==> config.mk <==
export PLATFORM = ihp-sg13g2
export DESIGN_NAME = serial_addsub
export DESIGN_NICKNAME = d
export VERILOG_FILES = /design/src/rtl/serial_addsub.sv
export SDC_FILE = /design/constraint.sdc
export NUM_CORES = 1
export LEC_CHECK = 0
export ABC_AREA = 1
export BUFFER_PORTS_ARGS = -buffer_cell sg13g2_buf_2
export CAP_MARGIN = 20
export CELL_PAD_IN_SITES_DETAIL_PLACEMENT = 1
export CELL_PAD_IN_SITES_GLOBAL_PLACEMENT = 1
export CORE_MARGIN = 22
export CORE_UTILIZATION = 25
export CTS_CLUSTER_SIZE = 7
export DETAILED_ROUTE_END_ITERATION = 12
export PLACE_DENSITY_LB_ADDON = 0.1
export RECOVER_POWER = 50
export SYNTH_ARGS = -nofsm -noshare
export SYNTH_HDL_FRONTEND = slang
export SYNTH_SLANG_ARGS = --single-unit
export TNS_END_PERCENT = 20
==> constraint.sdc <==
create_clock -name clk -period 1.1 [get_ports clk]
set_input_delay 0.055 -clock clk [delete_from_list [all_inputs] [get_ports clk]]
set_output_delay 0.055 -clock clk [all_outputs]
set_load 0.005 [all_outputs]
==> src/rtl/serial_addsub.sv <==
// Bit-serial two's-complement adder/subtractor, one full-adder stage per clock, LSB first.
// Latency: WIDTH rising edges from operand acceptance to out_valid.
// Backpressure: a single operand set in flight; in_ready is low until the result is taken with out_ready.
module serial_addsub #(
    parameter int WIDTH = 8
) (
    input  logic             clk,
    input  logic             rst_n,
    input  logic             in_valid,
    output logic             in_ready,
    input  logic             op,
    input  logic [WIDTH-1:0] a,
    input  logic [WIDTH-1:0] b,
    output logic             out_valid,
    input  logic             out_ready,
    output logic [WIDTH-1:0] result,
    output logic             cout,
    output logic             overflow,
    output logic             zero
);

    // Counter must index bits 0..WIDTH-1; WIDTH is at least 2 so CW is at least 1.
    localparam int CW = (WIDTH > 1) ? $clog2(WIDTH) : 1;
    localparam logic [CW-1:0] LAST_BIT = CW'(WIDTH - 1);

    typedef enum logic [1:0] {
        IDLE = 2'd0,
        RUN  = 2'd1,
        DONE = 2'd2
    } state_t;

    state_t state_q, state_d;

    // Operand shift registers: bit 0 is always the bit being processed.
    logic [WIDTH-1:0] a_sh_q, a_sh_d;
    logic [WIDTH-1:0] b_sh_q, b_sh_d;
    // Result bits enter at the MSB and move down; after WIDTH steps bit 0 sits at position 0.
    logic [WIDTH-1:0] acc_q, acc_d;
    logic             carry_q, carry_d;
    logic [CW-1:0]    cnt_q, cnt_d;

    // Registered outputs; only rewritten on the step that enters DONE.
    logic [WIDTH-1:0] result_q, result_d;
    logic             cout_q, cout_d;
    logic             ovf_q, ovf_d;
    logic             zero_q, zero_d;

    logic             accept;
    logic             last_bit;
    logic             sum_bit;
    logic             carry_nxt;
    logic [WIDTH-1:0] sum_word;

    // FSM state register
    always_ff @(posedge clk or negedge rst_n) begin
        if (!rst_n) begin
            state_q <= IDLE;
        end else begin
            state_q <= state_d;
        end
    end

    // FSM next-state logic
    always_comb begin
        state_d = state_q;
        unique case (state_q)
            IDLE: if (in_valid) state_d = RUN;
            RUN:  if (last_bit) state_d = DONE;
            DONE: if (out_ready) state_d = IDLE;
            default: state_d = IDLE;
        endcase
    end

    // FSM outputs: handshake strobes decoded directly from state
    always_comb begin
        in_ready  = 1'b0;
        out_valid = 1'b0;
        unique case (state_q)
            IDLE:    in_ready  = 1'b1;
            RUN:     ;
            DONE:    out_valid = 1'b1;
            default: ;
        endcase
    end

    assign accept   = in_valid & in_ready;
    assign last_bit = (state_q == RUN) && (cnt_q == LAST_BIT);

    // Single full-adder stage on the current bit pair plus registered carry
    always_comb begin
        sum_bit   = a_sh_q[0] ^ b_sh_q[0] ^ carry_q;
        carry_nxt = (a_sh_q[0] & b_sh_q[0]) | (a_sh_q[0] & carry_q) | (b_sh_q[0] & carry_q);
        sum_word  = {sum_bit, acc_q[WIDTH-1:1]};
    end

    // Datapath next-state: load on accept, shift/accumulate in RUN, publish on the last bit
    always_comb begin
        a_sh_d   = a_sh_q;
        b_sh_d   = b_sh_q;
        acc_d    = acc_q;
        carry_d  = carry_q;
        cnt_d    = cnt_q;
        result_d = result_q;
        cout_d   = cout_q;
        ovf_d    = ovf_q;
        zero_d   = zero_q;

        if (accept) begin
            // Subtraction is a + ~b + 1: invert b here and seed the carry with op.
            a_sh_d  = a;
            b_sh_d  = op ? ~b : b;
            carry_d = op;
            cnt_d   = '0;
            acc_d   = '0;
        end else if (state_q == RUN) begin
            a_sh_d  = a_sh_q >> 1;
            b_sh_d  = b_sh_q >> 1;
            acc_d   = sum_word;
            carry_d = carry_nxt;
            if (last_bit) begin
                cnt_d    = '0;
                result_d = sum_word;
                cout_d   = carry_nxt;
                // carry_q is the carry into the MSB at this step.
                ovf_d    = carry_q ^ carry_nxt;
                zero_d   = (sum_word == '0);
            end else begin
                cnt_d = cnt_q + CW'(1);
            end
        end
    end

    // Datapath and output registers
    always_ff @(posedge clk or negedge rst_n) begin
        if (!rst_n) begin
            a_sh_q   <= '0;
            b_sh_q   <= '0;
            acc_q    <= '0;
            carry_q  <= 1'b0;
            cnt_q    <= '0;
            result_q <= '0;
            cout_q   <= 1'b0;
            ovf_q    <= 1'b0;
            zero_q   <= 1'b0;
        end else begin
            a_sh_q   <= a_sh_d;
            b_sh_q   <= b_sh_d;
            acc_q    <= acc_d;
            carry_q  <= carry_d;
            cnt_q    <= cnt_d;
            result_q <= result_d;
            cout_q   <= cout_d;
            ovf_q    <= ovf_d;
            zero_q   <= zero_d;
        end
    end

    assign result   = result_q;
    assign cout     = cout_q;
    assign overflow = ovf_q;
    assign zero     = zero_q;

endmodule

======== Word level (Yosys, flattened, before mapping) ========
Cells that the tools add are included.
storage, ports and cells
  bits in registers ....................... 41
  output and inout bits ................... 13
  word-level logic and storage cells ...... 52
operators by class
  add/sub/neg operators ................... 1
  eq/ne operators ......................... 6
  muxes and demuxes ....................... 18
  bitwise logic cells ..................... 11
  reductions and logical operators ........ 6
operators with widths
  cell                                                             number
  8-bit 2-to-1 mux                                                 7
  3-bit 2-to-1 mux                                                 3
  8-bit logical NOT                                                1
  8-bit inverter                                                   1
  2-bit 2-to-1 mux                                                 3
  2-bit != test, second input constant                             3
  2-bit one-hot mux with 3 select lines                            1
  3-bit AND reduction                                              2
  1-bit AND                                                        4
  1-bit 2-to-1 mux                                                 4
  3-bit by 1-bit adder with 3-bit output, second input constant    1
  3-bit == test, second input constant                             1
  1-bit bitwise XOR                                                3
  2-bit by 1-bit == test with 1-bit output, second input constant  1
  2-bit == test, second input constant                             1
  2-bit logical NOT                                                1
  1-bit OR                                                         2
  2-bit nonzero test                                               1
  1-bit logical AND                                                1
  1-bit inverter                                                   1

======== Longest topological paths before layout ========
  depth after elaboration ................. 5
  depth in mapped cells ................... 7
  depth with buffers taken out ............ 6

======== Least setup slack after synthesis ========
Ideal clock, no wire load.
  path kind ............................... flip-flop to flip-flop
  start ................................... register cnt_q[0]
  end ..................................... register result_q[3] (netlist: result[3])
  setup time .............................. 0.120 ns
  arrival ................................. 0.720 ns
  setup slack ............................. 0.259 ns
  cell stages (with the launch flop) ...... 6
  path buffers ............................ 1
  clock period less this slack ............ 0.841 ns
  cells stage by stage .................... dfrbpq_1 > nand3_1 > nor2_2 > buf_8 > nor2_1 > a21oi_2
on the way
  cells in the longest elaborated chain, start to end .. 3
ends and longest elaborated chain
  what                           line  RTL
  start, declared                40    logic [CW-1:0] cnt_q, cnt_d;
  start signal, assigned         150   cnt_q <= cnt_d;
  3-bit == test                  87    assign last_bit = (state_q == RUN) && (cnt_q == LAST_BIT);
  1-bit logical AND              87
  3-bit AND reduction (no line)  --
  end signal, assigned           151   result_q <= result_d;
  end, declared                  43    logic [WIDTH-1:0] result_q, result_d;
No other way between the ends.
A chain may end at the register's enable or synchronous reset.

======== Final worst setup path ========
  start ................................... register cnt_q[0]
  end ..................................... register result_q[1] (netlist: result[1])
Same word-level chain as after synthesis.

==> qor.csv <==
metric;value;unit
fp.dieW;159;um
syn_inst;191;
cp.buffers_inverters;1;
cap_viol_max_count;0;
wl_metal3;3040;um
stdcell_area;3800;um2
num_vias;1437;
syn-mean-instance-area;17.4;um2
place_hpwl;5210;um
core;13000;um2
final_nets;269;
peakVddDrop;7.68;mV
dpl_cell_area;3680;um2
rows;30;
ys_ff_latch;40;
cp_max_fo;8;
tap_cells;0;
vias_per_cell;5.84;
design.portCount;34;
fin_skew;0.00370;ns
crit_required;1.20;ns
setup.worst_path.start_class;register;
crit_arrival;1.09;ns
max_stage_delay;0.22;ns
fillerInstances;965;
yosysWarnings;1;
wl_per_cell;27.0;um
grt.total_usage;0.0373;
synth_top_area_share;0.590;
overflow;0;
finalCritPeriodShare;0.903;
hold_path.class;in2reg;
drt_first_pass_iters;4;
max_freq;1.01;GHz
gp_congestion;0.495;
grt_pass1_wl;10300;um
yosysTopAreaCell;dfrbpq_1;
synth_nets;212;
wl;6640;um
grt_antenna_before_repair;0;
leakage;570;nW
area_growth;14.3;%
worst_slew_pin_slew;0.219;ns
cts_resized;0;
critical_path.top_delay_family;simple AND/OR/NAND/NOR gates;
cts_tree;done;
seq_area_frac_synth;0.590;
clk_pin_slew;0.04;ns
slew-limit-headroom;0.913;
pre_cts_slack;0.0911;ns
netlist_area;3320;um2
cts_sinks;40;
crit_chain;nand3_1 > nor2_2 > buf_1 > nor2_1 > a21oi_1;
setup_ws;0.107;ns
drc;0;
numPortBuffers;33;
p_per_area;1370;nW/um2
initial_core_util;0.255;
tns;0;ns
cts_max_path_buffers;2;
dieArea;25400;um2
cts_root_buffer;buf_4;
htree_levels;3;
cp_slowest_cell;dfrbpq_1;
grt_max_degree;9;
drv_fanout;0;
route.antenna.remaining_nets;0;
cts_buffers;9;
worst-setup-path-type;reg2reg;
rsz0062_at_grt;no;
n_antenna_cell;0;
hold_viol;0;
layout-drive-gt1-share;0.207;
postCtsSetupBuffers;0;
min_period;0.993;ns
drt-metal2-wl;3550;um
synthTopCellsByArea;dfrbpq_1 59%, o21ai_1 7.1%, nand2_1 6.8%;
endpoint_kind;register;
drt_iter0_drc;66;
slew_violations;0;
grt_pass1_vias;1565;
ys_types;22;
die_h;159;um
outcome;completed;
routed-wl-metal4;36;um
hold_buffers;0;
finalSetupViolations;0;
clk_latency;0.22;ns
[synth_stat cells (all sizes together)]
| cell type | instances |
|---|---|
| xnor2 | 1 |
| nand2b | 1 |
| inv | 25 |
| xor2 | 7 |
| nor3 | 2 |
| mux2 | 1 |
| nor2b | 1 |
| a21oi | 9 |
| buf | 7 |
| o21ai | 26 |
| nand3 | 7 |
| a22oi | 12 |
| dfrbpq | 40 |
| nand2 | 33 |
| a21o | 1 |
| nor2 | 18 |
[placed cells by master (no fill, tap or decap)]
master,n
buf_2,29
buf_8,1
buf_4,9
dlygate4sd3_1,1
xnor2_1,1
mux2_1,1
inv_2,4
o21ai_1,26
nor2b_1,1
nor2_2,3
nand3_1,7
a21o_1,1
buf_1,22
nand2_2,2
inv_1,21
nor2_1,15
a22oi_1,12
a21oi_1,6
a21oi_2,3
nor3_1,2
nand2b_1,1
xor2_1,7
dfrbpq_1,40
nand2_1,31
[registers in the layout (all words and copies together) (netlist names)]
name      count
a_sh_q        8
b_sh_q        8
result        8
acc_q         7
cnt_q         3
state_q       2
carry_q       1
cout          1
overflow      1
zero          1
[metal layers]
| metal | vias up | part of all wire | GRT usage |
|---|---|---|---|
| Metal1 | 768 | - | - |
| Metal2 | 661 | 0.54 | 0.0887 |
| Metal3 | 8 | 0.46 | 0.0633 |
| Metal4 | 0 | 0.0054 | 0 |
| Metal5 | - | 0 | 0 |
[area by class of cell]
type                    instances  area, um2  share of cell area
flip-flops and latches         40       1960               0.516
repair buffers                 53        463               0.122
clock buffers                   9        131              0.0344
multi-input cells             119       1100               0.290
inverters                      25        143              0.0378
[cell families (layout without fill, tap and decap cells)]
group / count (synthesis) / after routing / share of synthesized area
DFF: 40 / 40 / 0.590
and+or+nand+nor: 62 / 62 / 0.147
AOI/OAI and AO/OA: 48 / 48 / 0.144
muxes: 1 / 1 / 0.00546
buffers and inverters: 32 / 87 / 0.0792
xor gates and xnor gates: 8 / 8 / 0.0350
[path summary, 6_finish.rpt]
path / startpoint / end / slack [ns] / depth (start not counted)
setup reg to reg: cnt_q[0] / result[1] / 0.11 / 5
max in group asynchronous: rst_n / acc_q[1] / 0.41 / 3
hold / removal: out_ready / state_q[1] / 0.02 / 3
min in group asynchronous: rst_n / b_sh_q[2] / 0.15 / 1
setup / recovery: cnt_q[0] / result[1] / 0.11 / 5
hold reg to reg: result[7] / result[7] / 0.29 / 2
[metrics by stage]
stage	hold slack, ns	std cells	power [mW]	util
3_3_place_gp	0.252	236	4.71	0.283
2_1_floorplan	0.152	191	4.15	-
6_report	0.0217	246	5.21	0.292
5_1_grt	0.00158	246	5.58	0.292
4_1_cts	0.00657	245	5.33	0.293
3_5_place_dp	0.247	236	4.70	0.283
[power by group]
group,switching [mW],internal (mW)
clock,0.315,0.300
sequential,0.241,2.89
combinational,0.872,0.595
[worst reg2reg max path, stage delays in order (launching register included)]
cell and delay, ns:
dfrbpq_1 0.22, nand3_1 0.16, nor2_2 0.17, buf_1 0.20, nor2_1 0.06, a21oi_1 0.06
Note: power is estimated with default switching activity, not from simulation.
